### config.mk
export PLATFORM = asap7
export DESIGN_NAME = axis_frame_arb
export DESIGN_NICKNAME = d
export VERILOG_FILES = /design/src/rtl/axis_arb_pkg.sv /design/src/rtl/arb_rr_select.sv /design/src/rtl/axis_frame_arb.sv
export SDC_FILE = /design/constraint.sdc
export NUM_CORES = 1
export LEC_CHECK = 0
export ABC_AREA = 1
export BUFFER_PORTS_ARGS = -buffer_cell BUFx2_ASAP7_75t_R
export CORE_UTILIZATION = 25
export CORNER = TC
export CTS_BUF_LIST = BUFx2_ASAP7_75t_R BUFx4_ASAP7_75t_R BUFx8_ASAP7_75t_R
export CTS_CLUSTER_DIAMETER = 5
export DETAILED_ROUTE_END_ITERATION = 8
export GPL_TIMING_DRIVEN = 0
export HOLD_SLACK_MARGIN = 8.0
export PLACE_DENSITY_LB_ADDON = 0.08
export SYNTH_ARGS = -nofsm -noshare
export SYNTH_HDL_FRONTEND = slang
export SYNTH_HIERARCHICAL = 1
export SYNTH_MINIMUM_KEEP_SIZE = 0
export SYNTH_SLANG_ARGS = --single-unit
### constraint.sdc
# times in ps, capacitances in fF
create_clock -name clk -period 560 [get_ports clk]
set_input_delay 112 -clock clk [delete_from_list [all_inputs] [get_ports clk]]
set_output_delay 112 -clock clk [all_outputs]
set_load 1 [all_outputs]
### src/rtl/axis_arb_pkg.sv
// Shared definitions for the frame arbiter: FSM state encoding and grant-index width helper.
package axis_arb_pkg;

  typedef enum logic {
    ARB_IDLE   = 1'b0,
    ARB_ACTIVE = 1'b1
  } arb_state_t;

  // Grant index needs at least one bit even for a single source.
  function automatic int arb_gw(input int n);
    return (n > 1) ? $clog2(n) : 1;
  endfunction

endpackage

### src/rtl/arb_rr_select.sv
// Rotating priority encoder: picks the first requester after i_last, wrapping around.
module arb_rr_select import axis_arb_pkg::*; #(
  parameter int S_COUNT = 4,
  parameter int GW      = arb_gw(S_COUNT)
) (
  input  logic [S_COUNT-1:0] i_req,
  input  logic [GW-1:0]      i_last,
  output logic [GW-1:0]      o_grant,
  output logic               o_any_req
);

  logic [GW-1:0] w_idx;

  // Scan from the lowest priority (i_last itself) up to the highest (i_last+1),
  // so the last hit written is the winner.
  always_comb begin
    o_grant   = i_last;
    o_any_req = 1'b0;
    w_idx     = '0;
    for (int k = S_COUNT; k >= 1; k--) begin
      w_idx = GW'((int'(i_last) + k) % S_COUNT);
      if (i_req[w_idx]) begin
        o_grant   = w_idx;
        o_any_req = 1'b1;
      end
    end
  end

endmodule

### src/rtl/axis_frame_arb.sv
// Frame-granular round-robin AXI-Stream arbiter with a registered output stage.
// Define AXIS_ARB_TID_TAG_EN to replace m_axis_tid with the granted port index.
module axis_frame_arb import axis_arb_pkg::*; #(
  parameter int S_COUNT    = 4,
  parameter int DATA_WIDTH = 8,
  parameter int KEEP_WIDTH = DATA_WIDTH / 8,
  parameter int ID_WIDTH   = 8,
  parameter int DEST_WIDTH = 8,
  parameter int USER_WIDTH = 1
) (
  input  logic                          clk,
  input  logic                          rst,
  input  logic [S_COUNT*DATA_WIDTH-1:0] s_axis_tdata,
  input  logic [S_COUNT*KEEP_WIDTH-1:0] s_axis_tkeep,
  input  logic [S_COUNT-1:0]            s_axis_tvalid,
  output logic [S_COUNT-1:0]            s_axis_tready,
  input  logic [S_COUNT-1:0]            s_axis_tlast,
  input  logic [S_COUNT*ID_WIDTH-1:0]   s_axis_tid,
  input  logic [S_COUNT*DEST_WIDTH-1:0] s_axis_tdest,
  input  logic [S_COUNT*USER_WIDTH-1:0] s_axis_tuser,
  output logic [DATA_WIDTH-1:0]         m_axis_tdata,
  output logic [KEEP_WIDTH-1:0]         m_axis_tkeep,
  output logic                          m_axis_tvalid,
  input  logic                          m_axis_tready,
  output logic                          m_axis_tlast,
  output logic [ID_WIDTH-1:0]           m_axis_tid,
  output logic [DEST_WIDTH-1:0]         m_axis_tdest,
  output logic [USER_WIDTH-1:0]         m_axis_tuser,
  output logic [arb_gw(S_COUNT)-1:0]    grant_idx,
  output logic                          grant_active
);

  localparam int GW = arb_gw(S_COUNT);

  // Handshake: a beat moves when valid and ready are both high at a rising clk;
  // ready never depends on valid, and only the granted source ever sees ready.
  arb_state_t              r_state, w_next_state;
  logic [GW-1:0]           r_grant;
  logic [GW-1:0]           w_sel_grant;
  logic                    w_any_req;
  logic [S_COUNT-1:0]      w_tready;
  logic                    w_accept;

  logic [DATA_WIDTH-1:0]   r_m_tdata;
  logic [KEEP_WIDTH-1:0]   r_m_tkeep;
  logic                    r_m_tvalid;
  logic                    r_m_tlast;
  logic [ID_WIDTH-1:0]     r_m_tid;
  logic [DEST_WIDTH-1:0]   r_m_tdest;
  logic [USER_WIDTH-1:0]   r_m_tuser;

  arb_rr_select #(
    .S_COUNT (S_COUNT),
    .GW      (GW)
  ) u_sel (
    .i_req     (s_axis_tvalid),
    .i_last    (r_grant),
    .o_grant   (w_sel_grant),
    .o_any_req (w_any_req)
  );

  always_comb begin
    w_next_state = r_state;
    w_tready     = '0;
    w_accept     = 1'b0;
    case (r_state)
      ARB_IDLE: begin
        if (w_any_req) w_next_state = ARB_ACTIVE;
      end
      ARB_ACTIVE: begin
        w_tready[r_grant] = !r_m_tvalid || m_axis_tready;
        w_accept          = s_axis_tvalid[r_grant] && w_tready[r_grant];
        if (w_accept && s_axis_tlast[r_grant]) w_next_state = ARB_IDLE;
      end
      default: w_next_state = ARB_IDLE;
    endcase
  end

  always_ff @(posedge clk or posedge rst) begin
    if (rst) begin
      r_state <= ARB_IDLE;
      r_grant <= GW'(S_COUNT - 1);
    end else begin
      r_state <= w_next_state;
      if (r_state == ARB_IDLE && w_any_req) r_grant <= w_sel_grant;
    end
  end

  always_ff @(posedge clk or posedge rst) begin
    if (rst) begin
      r_m_tdata  <= '0;
      r_m_tkeep  <= '0;
      r_m_tvalid <= 1'b0;
      r_m_tlast  <= 1'b0;
      r_m_tid    <= '0;
      r_m_tdest  <= '0;
      r_m_tuser  <= '0;
    end else if (w_accept) begin
      r_m_tdata  <= s_axis_tdata[int'(r_grant)*DATA_WIDTH +: DATA_WIDTH];
      r_m_tkeep  <= s_axis_tkeep[int'(r_grant)*KEEP_WIDTH +: KEEP_WIDTH];
      r_m_tvalid <= 1'b1;
      r_m_tlast  <= s_axis_tlast[r_grant];
`ifdef AXIS_ARB_TID_TAG_EN
      r_m_tid    <= ID_WIDTH'(r_grant);
`else
      r_m_tid    <= s_axis_tid[int'(r_grant)*ID_WIDTH +: ID_WIDTH];
`endif
      r_m_tdest  <= s_axis_tdest[int'(r_grant)*DEST_WIDTH +: DEST_WIDTH];
      r_m_tuser  <= s_axis_tuser[int'(r_grant)*USER_WIDTH +: USER_WIDTH];
    end else if (m_axis_tready) begin
      r_m_tvalid <= 1'b0;
    end
  end

  assign s_axis_tready = w_tready;
  assign m_axis_tdata  = r_m_tdata;
  assign m_axis_tkeep  = r_m_tkeep;
  assign m_axis_tvalid = r_m_tvalid;
  assign m_axis_tlast  = r_m_tlast;
  assign m_axis_tid    = r_m_tid;
  assign m_axis_tdest  = r_m_tdest;
  assign m_axis_tuser  = r_m_tuser;
  assign grant_idx     = r_grant;
  assign grant_active  = (r_state == ARB_ACTIVE);

endmodule

==> results of run 1 <==
## sequential cells by signal (all words and copies together), names as in the netlist
signal         cells
m_axis_tkeep       1
m_axis_tuser       1
m_axis_tid         8
m_axis_tdata       8
grant_idx          2
m_axis_tdest       8
m_axis_tlast       1
m_axis_tvalid      1
grant_active       1
## worst paths after layout
check / start / slack [ps] / to
max: m_axis_tready / 170 / s_axis_tready[1]
min: m_axis_tdata[1] / 67 / m_axis_tdata[1]
max reg2reg: grant_idx[0] / 197 / grant_idx[0]
min reg2reg: m_axis_tdata[1] / 67 / m_axis_tdata[1]
max in group asynchronous: rst / 387 / m_axis_tdata[4]
min in group asynchronous: rst / 76 / m_axis_tdest[3]
## report_power, final
| group | leakage [nW] | switching, mW | total, mW | internal, mW |
|---|---|---|---|---|
| logic | 43.9 | 0.369 | 0.641 | 0.272 |
| clock network | 0.887 | 0.0232 | 0.0457 | 0.0225 |
| registers | 5.20 | 0.00971 | 0.118 | 0.108 |
| total | 50.0 | 0.402 | 0.804 | 0.402 |
## cell type report
type | instances | area [sq um] | area share (%)
clock inverters | 1 | 0.05832 | 0.08713
clock buffers | 6 | 0.6853 | 1.024
plain buffers | 30 | 4.170 | 6.230
repair buffers | 151 | 11.15 | 16.66
inverters | 38 | 1.837 | 2.744
flip-flops and latches | 31 | 11.75 | 17.56
tie cells | 31 | 1.356 | 2.026
well taps | 104 | 3.033 | 4.531
multi-input cells | 325 | 32.89 | 49.14
## critical path, delay by kind of cell
| kind | cells | cell delay [ps] |
|---|---|---|
| buffers and inverters | 5 | 122 |
| AND/OR/NAND/NOR | 1 | 21 |
| AO/OA/AOI/OAI | 1 | 19 |
## layout by cell type, fill, tap and decap left out, drive strengths merged
master / synthesis / routed
NAND2: 147 / 147
INV: 38 / 39
NOR3: 4 / 4
OR4: 1 / 1
AOI21: 8 / 8
NOR2: 7 / 7
OA21: 1 / 1
AND2: 61 / 61
XOR2: 2 / 2
BUF: 30 / 187
OAI21: 60 / 60
XNOR2: 1 / 1
AO21: 33 / 33
DFFASRHQN: 31 / 31
TIEHI: 1 / 31
## cells by family after synthesis
kind of cell	count (synthesis)	share of synthesized area, %
compound gates	102	21.57
flops	31	23.18
buf+inv	68	11.85
simple gates	220	42.28
other cells	1	0.08628
xor+xnor	3	1.035
## metal layers
layer | wire length, um | global-route usage, %
M2 | 568 | 14.18
M3 | 631 | 12.67
M4 | 101 | 2.555
M5 | 101 | 2.901
M6 | 0 | 0
M7 | 0 | 0
==> out/summary.md, run 1 <==
The number of different library cells used by synthesis comes to 27. The maximum achievable frequency was 2.564 GHz; the count of mapped cells out of synthesis was 425. The DRC violation count after routing was 0. For the total routing usage reported by global routing, the log shows 6.599%.

The logs give 1134 um for the half-perimeter wire length of the detailed placement result and 50.70 sq um for the cell area after synthesis. The worst setup path is launched from an input pin. The H-tree was split into 2 levels.

Counting the fill cells in the layout gives 1085. The tools report the worst setup margin as 170.1 ps. TritonCTS built the clock tree. Compared with the post-synthesis result, the final layout area differs by 32.04%. The logs give 0 for the total setup buffers inserted after CTS and 25.42% for the starting density of the core. TritonCTS created 5 clock buffers. At the pin with the least slew margin, the transition time is 103.3 ps. The worst ir drop on vdd is 2.411 mV. In this run the static leakage power is 49.99 nW. The number of hold buffers added after CTS was 0. The floorplan step defined a core boundary enclosing 199.4 sq um. By count the netlist is led by 119 x NAND2x1, 60 x OAI21x1, 58 x AND2x2. The number of register bits inferred by synthesis came out at 31. The cell type with the largest total area after synthesis was DFFASRHQNx1. The clock insertion delay at the later pin of the skew report is 55 ps, and the clock transition time at the flip-flop clock pins of the worst setup and hold paths is 22 ps. The count of placed standard cells including taps was 708. The largest individual stage delay along the critical path comes from the cell BUFx2.

Setup repair after global routing left no endpoint under its margin. The sequential element share of the synthesized area was 23.18%. The tools report the via count of the first global-routing pass as 4281. The tools report the post-route setup TNS as 0 ps. The fraction of synthesized cell area taken by the top area cell type was 23.18%; the leftover overflow at the end of global routing was 0. Once placement finished, the instance area stood at 65.90 sq um.

The run gives 65 as the number of violations reported at the end of detailed-routing iteration 0. STA classifies the critical path endpoint as an output port. The vertical die dimension was 16.24 um; the first-pass iteration count of the detailed router was 2. The maximum root-to-sink buffer count was 2. By area the synthesized netlist is led by DFFASRHQNx1 23%, NAND2x1 21%, OAI21x1 14%. The floorplan step set the die width to 16.24 um. In the post-synthesis netlist, the cell with the most instances is NAND2x1.

The worst hold path passes through 3 cells. Global placer's final weighted congestion: 0.5294. The critical path goes through BUFx2 -> INVx1 -> AO21x1 -> BUFx3 -> BUFx2 -> NOR3x1 -> BUFx2.

In this design, the critical path's most frequently occurring cell is BUFx2. For the area of the die, the log shows 263.7 sq um. The leading register cell type out of synthesis is DFFASRHQNx1.

The floorplan has 52 rows. The setup path with the least slack is of type input pin to output port. 150 I/O pins were placed. The worst path needs 389.9 ps of the cycle, external delays included. The fraction of final layout cells with drive strength greater than 1 was 46.49%; the number of endpoints failing setup at the final stage was 0.

The average vias per placed instance is 5.623. Buffers placed on the I/O ports in this run total 149. For the worst flop-to-flop path, the logic depth is 13. Across all hold checks on the routed design, the worst slack comes to 66.59 ps. Dividing total power by cell area gives a power density of 12010 mW/mm^2. For this run, the number of standard cells in the final layout without fillers is 717. Counting flops with an async set or reset pin after synthesis yields a share of 100.0%. STA puts the critical path data required time at 448 ps.

For the number of clock sinks, the log shows 31. Across all layers, the routed design uses 4032 vias. The maximum number of pins on one net before global-route repair was 32; the total power was 804.2 uW. The worst slew margin relative to its limit was 67.73%. The tools report the number of slew-limit violations in the final report as 0. The path class of the tightest hold or removal check is flop to flop. For this run, the post-layout net count is 728.

The routed wirelength normalized by instance count is 1.955 um. The average footprint of a synthesized cell is 0.1193 sq um, and the core utilization of the finished layout is 33.57%. The critical path's largest stage delay was 49 ps. The flow ran to the end, and the final reports show no timing, DRC or antenna violations. The logs give 169.8 ps for the worst setup timing slack at the placement stage and 0 for the final count of hold timing violations. For this block, the routed nets add up to 1402 um of wire. The count of warnings emitted by yosys is 33, and the global-route wire length before repair is 2146 um. The cell area after layout was 66.94 sq um. The detail route stage leaves a number of antenna-violating nets equal to 0.

Clock skew on the completed layout was measured at 2.771 ps. The antenna cell count is 0, and the final cycle utilization of the critical path is 69.63%. Across the run, the number of max-cap violations was 0. Of all nets on the critical path, the largest fanout is 10. For the worst setup path, the data arrival time is 278 ps. Post-cts sizing count: 0. In this run the clock root is driven by a BUFx4.
(Power assumes the default switching activity.)
==> run 2, diff against run 1 <==
--- a/config.mk
+++ b/config.mk
@@ -5,7 +5,7 @@
 export SDC_FILE = /design/constraint.sdc
 export NUM_CORES = 1
 export LEC_CHECK = 0
-export ABC_AREA = 1
+export ABC_AREA = 0
 export BUFFER_PORTS_ARGS = -buffer_cell BUFx2_ASAP7_75t_R
 export CORE_UTILIZATION = 25
 export CORNER = TC
==> constraint.sdc (replaced) <==
# times in ps, capacitances in fF
create_clock -name clk -period 365 [get_ports clk]
set_input_delay 73 -clock clk [delete_from_list [all_inputs] [get_ports clk]]
set_output_delay 73 -clock clk [all_outputs]
set_load 1 [all_outputs]
==> out/summary.md, run 2 <==
The run finished with clean final reports. The cell area after layout is 56.38 sq um (-16%). For the TritonCTS buffer count, the log shows 5 (unchanged). The core footprint is 156.9 sq um (-21%). The run gives 1268 um (-9.6%) as the final wirelength. The run gives 31 (unchanged) as the number of clock sinks. For the final count of hold timing violations, the log shows 0 (unchanged). The worst ir drop on vdd is 3.119 mV (+29%). Detailed-routing wirelength on M2: 515 um (-9.3%). The tools report the total M4 wirelength after detailed routing as 115 um (+14%). For the finished layout, the period the worst path requires is 345.0 ps. The run gives 0 (unchanged) as the DRC violation count after routing. The vertical die dimension was 14.71 um (-9.4%). First-pass iteration count of the detailed router: 3 (+1). The run gives 54 ps (about the same) as the clock insertion delay at the later pin of the skew report. The run gives 0 (unchanged) as the number of slew-limit violations in the final report.

The tools report the root buffer selected by CTS as BUFx4. Leading register cell type out of synthesis: DFFASRHQNx1. The worst setup path is captured at an output port. For the core utilization of the finished layout, the log shows 35.93% (+2.4 points).

By area the synthesized netlist is led by DFFASRHQNx1 29%, OA211x2 15%, NAND2x1 12%. The antenna cell count was 0 (unchanged). The post-route setup TNS was 0 ps (unchanged); the total setup buffers inserted after CTS was 0 (unchanged).

The fraction of final layout cells with drive strength greater than 1 was 48.13% (+1.6 points). The logs give 2 (unchanged) for the maximum root-to-sink buffer count and 53 ps (-144 ps) for the setup slack of the most critical reg-to-reg path. The run gives 70.0% (-9.7 points) as the combinational group share of total power. The cell area after synthesis is 40.40 sq um (-20%). The power share of the sequential group came out at 23.2% (+8.6 points).

Most common cell after layout, fill and taps aside: BUFx2. The worst setup path is launched from a flop. The area growth from synthesis to layout was 39.55%. The reported max-cap violation count is 0 (unchanged), and the number of rows created at floorplan is 46 (-12%). The number of endpoints failing setup at the final stage came out at 0 (unchanged).

The number of register bits inferred by synthesis is 31 (unchanged), and the transition time at the pin with the least slew margin is 102.3 ps (-0.9703 ps). The data arrival time of the critical path was 272 ps (-6 ps); the remaining antenna violation count was 0 (unchanged). For the standby leakage power, the log shows 40.18 nW (-20%). The post-layout instance count excluding filler cells is 626 (-13%), and the number of filler cells placed in the layout is 859 (-21%). The run gives 648 (-11%) as the net total in the final layout.

Yosys instantiated no cell more often than INVx1. The share of flip-flops with an asynchronous set or reset was 100.0% (unchanged); the worst slew margin relative to its limit was 68.04% (+0.30 points). The run gives 292 ps (-156 ps) as the data required time at the worst endpoint. Of all cell types, the one taking the most synthesized area is DFFASRHQNx1. The tools report the count of placed standard cells including taps as 616 (-13%). The logs give 94 (+45%) for the number of violations reported at the end of detailed-routing iteration 0 and 557 um (-12%) for the detailed-routed wire length on M3. The global placer's final weighted congestion was 0.5460 (+3.1%). The fraction of synthesized cell area taken by the top area cell type came out at 29.09% (+5.9 points).

The count of warnings emitted by yosys was 33 (unchanged); the width of the die was 14.71 um (-9.4%). The area taken by multi-input logic gates is 21.29 sq um (-35%). The average footprint of a synthesized cell works out to 0.1171 sq um (-1.8%). The clock transition time at the flip-flop clock pins of the worst setup and hold paths came out at 21 ps (about the same). The maximum fanout encountered on the critical timing path was 10 (unchanged). For the internal power component, the log shows 547.3 uW (+36%). The routed wirelength normalized by instance count is 2.026 um (+3.6%).

The area of the die is 216.4 sq um (-18%), and the number of port buffers is 149 (unchanged). The depth of the CTS H-tree is 2 (unchanged). The count of mapped cells out of synthesis came out at 345 (-19%).

Derived from the worst setup path, the maximum achievable clock frequency is 2.899 GHz. TritonCTS built the clock tree. The area of placed instances came out at 55.26 sq um (-16%). The starting density of the core is 25.74% (+0.32 points). The total routing usage reported by global routing is 7.022% (+0.42 points). The commonest cells after synthesis are 88 x INVx1, 56 x NAND2x1, 53 x OA211x2. Setup repair after global routing left no endpoint under its margin. The maximum clock skew at final layout is 3.424 ps (+0.6523 ps), and the half-perimeter wire length of the detailed placement result is 995.8 um (-12%).

The switching portion of total power is 42.71% (-7.2 points). The count of distinct cell types in the synthesized netlist is 27 (unchanged). The via count of the first global-routing pass was 3829 (-11%); the switching power of the nets was 408.0 uW (+1.6%). The maximum number of pins on one net before global-route repair was 32 (unchanged). In the finished design, the share of the clock period the worst path needs comes to 94.51%.

The logs give 0 (unchanged) for the number of buffers inserted for hold repair after clock tree synthesis and 3874 (-3.9%) for the routed via count. The post-cts sizing count is 0 (unchanged). The critical path class is flop to output port. For the top-level port count, the log shows 150 (unchanged). The power share of the clock group is 6.9% (+1.2 points), and the sequential element share of the synthesized area is 29.09% (+5.9 points). Sequential standard cell area: 11.75 sq um (unchanged). The top cell types in the final layout, fill and taps aside, are 165 x BUFx2, 88 x INVx1, 56 x NAND2x1. The power density of the placed cells works out to 16950 mW/mm^2 (+41%).

The class of the most critical hold timing path is input pin to asynchronous set/reset pin. The average vias per placed instance came out at 6.188 (+10%). The run gives 0 (unchanged) as the leftover overflow at the end of global routing.

Global-route wire length before repair: 1895 um (-12%).
-- run 2: cell count changes after synthesis, sizes merged, moves of 4 or more --
cell	change
NAND2	-91
NOR2	-5
AND3	+6
AOI21	-6
AO21	-31
OR5	+26
NOR3	-4
OAI21	-33
AND2	-56
OA211	+53
INV	+51
-- run 2: area by class of cell --
type | instances | area share, %
clock buffer | 7 | 1.164
sequential | 31 | 20.84
inverter | 89 | 7.034
multi-input combinational | 196 | 37.76
tap | 92 | 4.758
tie | 31 | 2.405
timing repair buffer | 151 | 19.99
clock inverter | 1 | 0.1034
buffer | 28 | 5.948
-- run 2: final timing paths --
path	start	endpoint	depth (start not counted)
worst max-delay path	grant_idx[1]	s_axis_tready[0]	4
worst min-delay path	rst	m_axis_tvalid	2
worst max register to register	grant_idx[1]	m_axis_tid[3]	5
worst min register to register	m_axis_tdata[0]	m_axis_tdata[0]	1
max in group asynchronous	rst	m_axis_tdest[3]	4
min in group clk	m_axis_tready	m_axis_tvalid	3
-- run 2: logic make-up after synthesis --
kind of cell           Yosys count  share of synthesized area (%)
buffers and inverters          117                          18.12
AND/OR/NAND/NOR                100                          23.57
AO/OA/AOI/OAI                   96                          29.12
flip-flops                      31                          29.09
other                            1                         0.1083
-- run 2: metal layers --
layer	share of wire (%)	GRT usage [%]	vias up
M7	0	0	-
M3	44	13.58	251
M2	41	15.64	2032
M6	0	0	0
M1	-	-	1508
M5	6.2	2.606	0
M4	9.1	2.483	83
-- run 2: metrics by stage --
step	power (mW)	setup WS [ps]	hold WS, ps
4_1_cts	0.9649	18.10	49.15
5_1_grt	1.004	10.04	18.57
3_5_place_dp	0.8989	50.05	56.47
2_1_floorplan	0.7371	83.98	54.79
6_report	0.9554	20.05	19.51
3_3_place_gp	0.8986	50.27	56.34
-- run 2: power by group through the flow --
stage          combinational [mW]  clock [mW]  sequential (mW)
6_report                    0.668      0.0656            0.221
5_1_grt                     0.708      0.0705            0.225
4_1_cts                     0.675      0.0672            0.222
3_5_place_dp                0.674           0            0.225
3_3_place_gp                0.674           0            0.225
2_1_floorplan               0.518           0            0.220
-- run 2: critical path: stages (launching register included) --
cell and delay [ps]:
DFFASRHQNx1 93, BUFx12f 36, BUFx2 35, AND3x1 30
BUFx2 19
==> run 3, diff against run 2 <==
--- a/config.mk
+++ b/config.mk
@@ -6,7 +6,7 @@
 export NUM_CORES = 1
 export LEC_CHECK = 0
 export ABC_AREA = 0
-export BUFFER_PORTS_ARGS = -buffer_cell BUFx2_ASAP7_75t_R
+export BUFFER_PORTS_ARGS = -buffer_cell BUFx3_ASAP7_75t_R
 export CORE_UTILIZATION = 25
 export CORNER = TC
 export CTS_BUF_LIST = BUFx2_ASAP7_75t_R BUFx4_ASAP7_75t_R BUFx8_ASAP7_75t_R
==> out/summary.md, run 3 (synthesis gave the netlist of run 2 again) <==
The maximum achievable frequency came out at 2.908 GHz (+0.31%). The final wirelength is 1262 um (-0.47%). The data arrival time of the critical path is 271 ps (about the same), and the half-perimeter wire length of the detailed placement result is 999.1 um (+0.33%).

The cell area after layout is 58.15 sq um (+3.1%), and the final count of hold timing violations is 0 (unchanged). The critical path's largest stage delay was 93 ps (about the same); the reported max-cap violation count was 0 (unchanged). The number of filler cells placed in the layout is 921 (+7.2%), and the net total in the final layout is 646 (-0.31%).

The run gives 22.5% (-0.7 points) as the power share of the sequential group. The maximum fanout encountered on the critical timing path was 10 (unchanged); the count of placed standard cells including taps was 616 (unchanged). The clock transition time at the flip-flop clock pins of the worst setup and hold paths was 21 ps (about the same); the worst slew margin relative to its limit was 11.92% (-56 points). The depth of the CTS H-tree is 2 (unchanged), and the via count of the first global-routing pass is 3791 (-0.99%).

The worst ir drop on vdd is 3.192 mV (+2.4%), and the maximum clock skew at final layout is 3.462 ps (+0.03875 ps). The post-layout instance count excluding filler cells was 624 (-0.32%). The switching power of the nets is 409.4 uW (+0.32%). The tools report the number of endpoints failing setup at the final stage as 0 (unchanged). The library cells used most frequently in the layout, excluding fill and tap cells, are 155 x BUFx3, 88 x INVx1, 56 x NAND2x1. The remaining antenna violation count was 0 (unchanged). The routed via count is 3796 (-2.0%).

The flow ran to the end, and the final reports show no timing, DRC or antenna violations. Worst setup margin: 21.12 ps (+1.070 ps). The tightest min-delay check is of the input pin to flop type.

Leftover overflow at the end of global routing: 0 (unchanged). Setup repair after global routing left no endpoint under its margin. STA classifies the critical path startpoint as a flop. Root buffer selected by CTS: BUFx4. The standby leakage power came out at 44.77 nW (+11%). The post-route setup TNS was 0 ps (unchanged); the internal power component was 573.5 uW (+4.8%). The routed wirelength normalized by instance count came out at 2.022 um (-0.15%).

The run gives 46 (unchanged) as the number of rows created at floorplan. The global-route wire length before repair was 1887 um (-0.42%). The number of violations reported at the end of detailed-routing iteration 0 was 66 (-30%).

The top-level port count was 150 (unchanged); the total routing usage reported by global routing was 6.987% (-0.035 points). The maximum number of pins on one net before global-route repair was 32 (unchanged). The worst setup path is captured at an output port. TritonCTS built the clock tree.

The library cell used most frequently in the layout, excluding fill and tap cells, is BUFx3. Combinational group share of total power: 70.8% (+0.8 points). For the antenna cell count, the log shows 0 (unchanged). In this design, the largest share of critical-path delay is due to flip-flops. First-pass iteration count of the detailed router: 4 (+1).

The final cycle utilization of the critical path was 94.21% (-0.29 points); the switching portion of total power was 41.65% (-1.1 points). The TritonCTS buffer count is 5 (unchanged), and the transition time at the pin with the least slew margin is 281.9 ps (+179.6 ps). The data required time at the worst endpoint was 292 ps (about the same). The critical path class is flop to output port.

The critical path's slowest cell is DFFASRHQNx1. The total setup buffers inserted after CTS was 0 (unchanged). The average vias per placed instance works out to 6.083 (-1.7%).

The core footprint came out at 156.9 sq um (unchanged). The area taken by multi-input logic gates is 21.29 sq um (unchanged), and the worst path buffer plus inverter count is 3 (unchanged). The run gives 57.43 sq um (+3.9%) as the area of placed instances. The fraction of final layout cells with drive strength greater than 1 works out to 47.93% (-0.20 points). The signal on the critical path passes through BUFx12f -> BUFx2 -> AND3x1 -> BUFx3. For the worst setup timing slack at the placement stage, the log shows 49.89 ps (-0.1621 ps). Worst hold slack across all endpoints: 48.35 ps (+28.85 ps). Compared with the post-synthesis result, the final layout area differs by 43.92%. The run gives 37.05% (+1.1 points) as the core utilization of the finished layout. The tools report the total power as 982.9 uW (+2.9%).

The tools report the power share of the clock group as 6.7% (-0.2 points). The number of slew-limit violations in the final report was 0 (unchanged). The run gives 25.74% (unchanged) as the starting density of the core. The number of buffers inserted for hold repair after clock tree synthesis is 0 (unchanged). The clock insertion delay at the later pin of the skew report was 55 ps (about the same); the shortest period the worst path allows was 343.9 ps (-1.070 ps). The global placer's final weighted congestion is 0.5411 (-0.90%). The number of clock sinks is 31 (unchanged), and the number of port buffers is 149 (unchanged).

The post-cts sizing count is 0 (unchanged), and the DRC violation count after routing is 0 (unchanged). The vertical die dimension was 14.71 um (unchanged); the width of the die was 14.71 um (unchanged). The logs give 11.75 sq um (unchanged) for the sequential standard cell area and 2 (unchanged) for the maximum root-to-sink buffer count. The power density of the placed cells is 16900 mW/mm^2 (-0.24%), and the area of the die is 216.4 sq um (unchanged).
run 3: cell types whose count changed in the layout (fill, tap and decap cells not counted):
| cell | before | now |
|---|---|---|
| BUFx2 | 165 | 16 |
| BUFx3 | 6 | 155 |
| BUFx10 | 2 | 0 |
run 3: layout make-up:
class                      instances  share of cell area (%)
multi-input combinational        196                   36.61
timing repair buffer             149                   22.42
sequential                        31                   20.21
inverter                          89                   6.820
buffer                            28                   5.767
tap                               92                   4.614
tie                               31                   2.332
clock buffer                       7                   1.128
clock inverter                     1                  0.1003
run 3: per-layer routing:
metal  wire [um]  share of wire, %  track usage [%]  up-vias
M1             -                 -                -     1504
M5            78               6.2            2.529        0
M7             0                 0                0        -
M4           117               9.3            2.835       81
M2           500                40            15.25     1974
M6             0                 0                0        0
M3           565                45            13.55      237
run 3: path summary, 6_finish.rpt:
path,start,end,slack (ps),cells past startpoint
setup / recovery,grant_idx[1],s_axis_tready[1],21,4
hold / removal,m_axis_tready,m_axis_tvalid,48,3
setup reg to reg,grant_idx[1],m_axis_tdest[6],52,5
hold reg to reg,m_axis_tid[3],m_axis_tid[3],56,1
max in group asynchronous,rst,grant_idx[1],178,2
min in group asynchronous,rst,m_axis_tdata[4],81,2
run 3: power groups by stage:
stage                     Clock, mW  Sequential (mW)  Combinational (mW)
final                        0.0656            0.221               0.696
after global routing         0.0703            0.226               0.734
after CTS                    0.0668            0.222               0.705
after detailed placement          0            0.225               0.703
after global placement            0            0.224               0.703
after floorplan                   0            0.220               0.518
run 3: tightest hold or removal path: stages:
cell    delay (ps)
BUFx3           12
NOR2x1          10
OR2x2           23
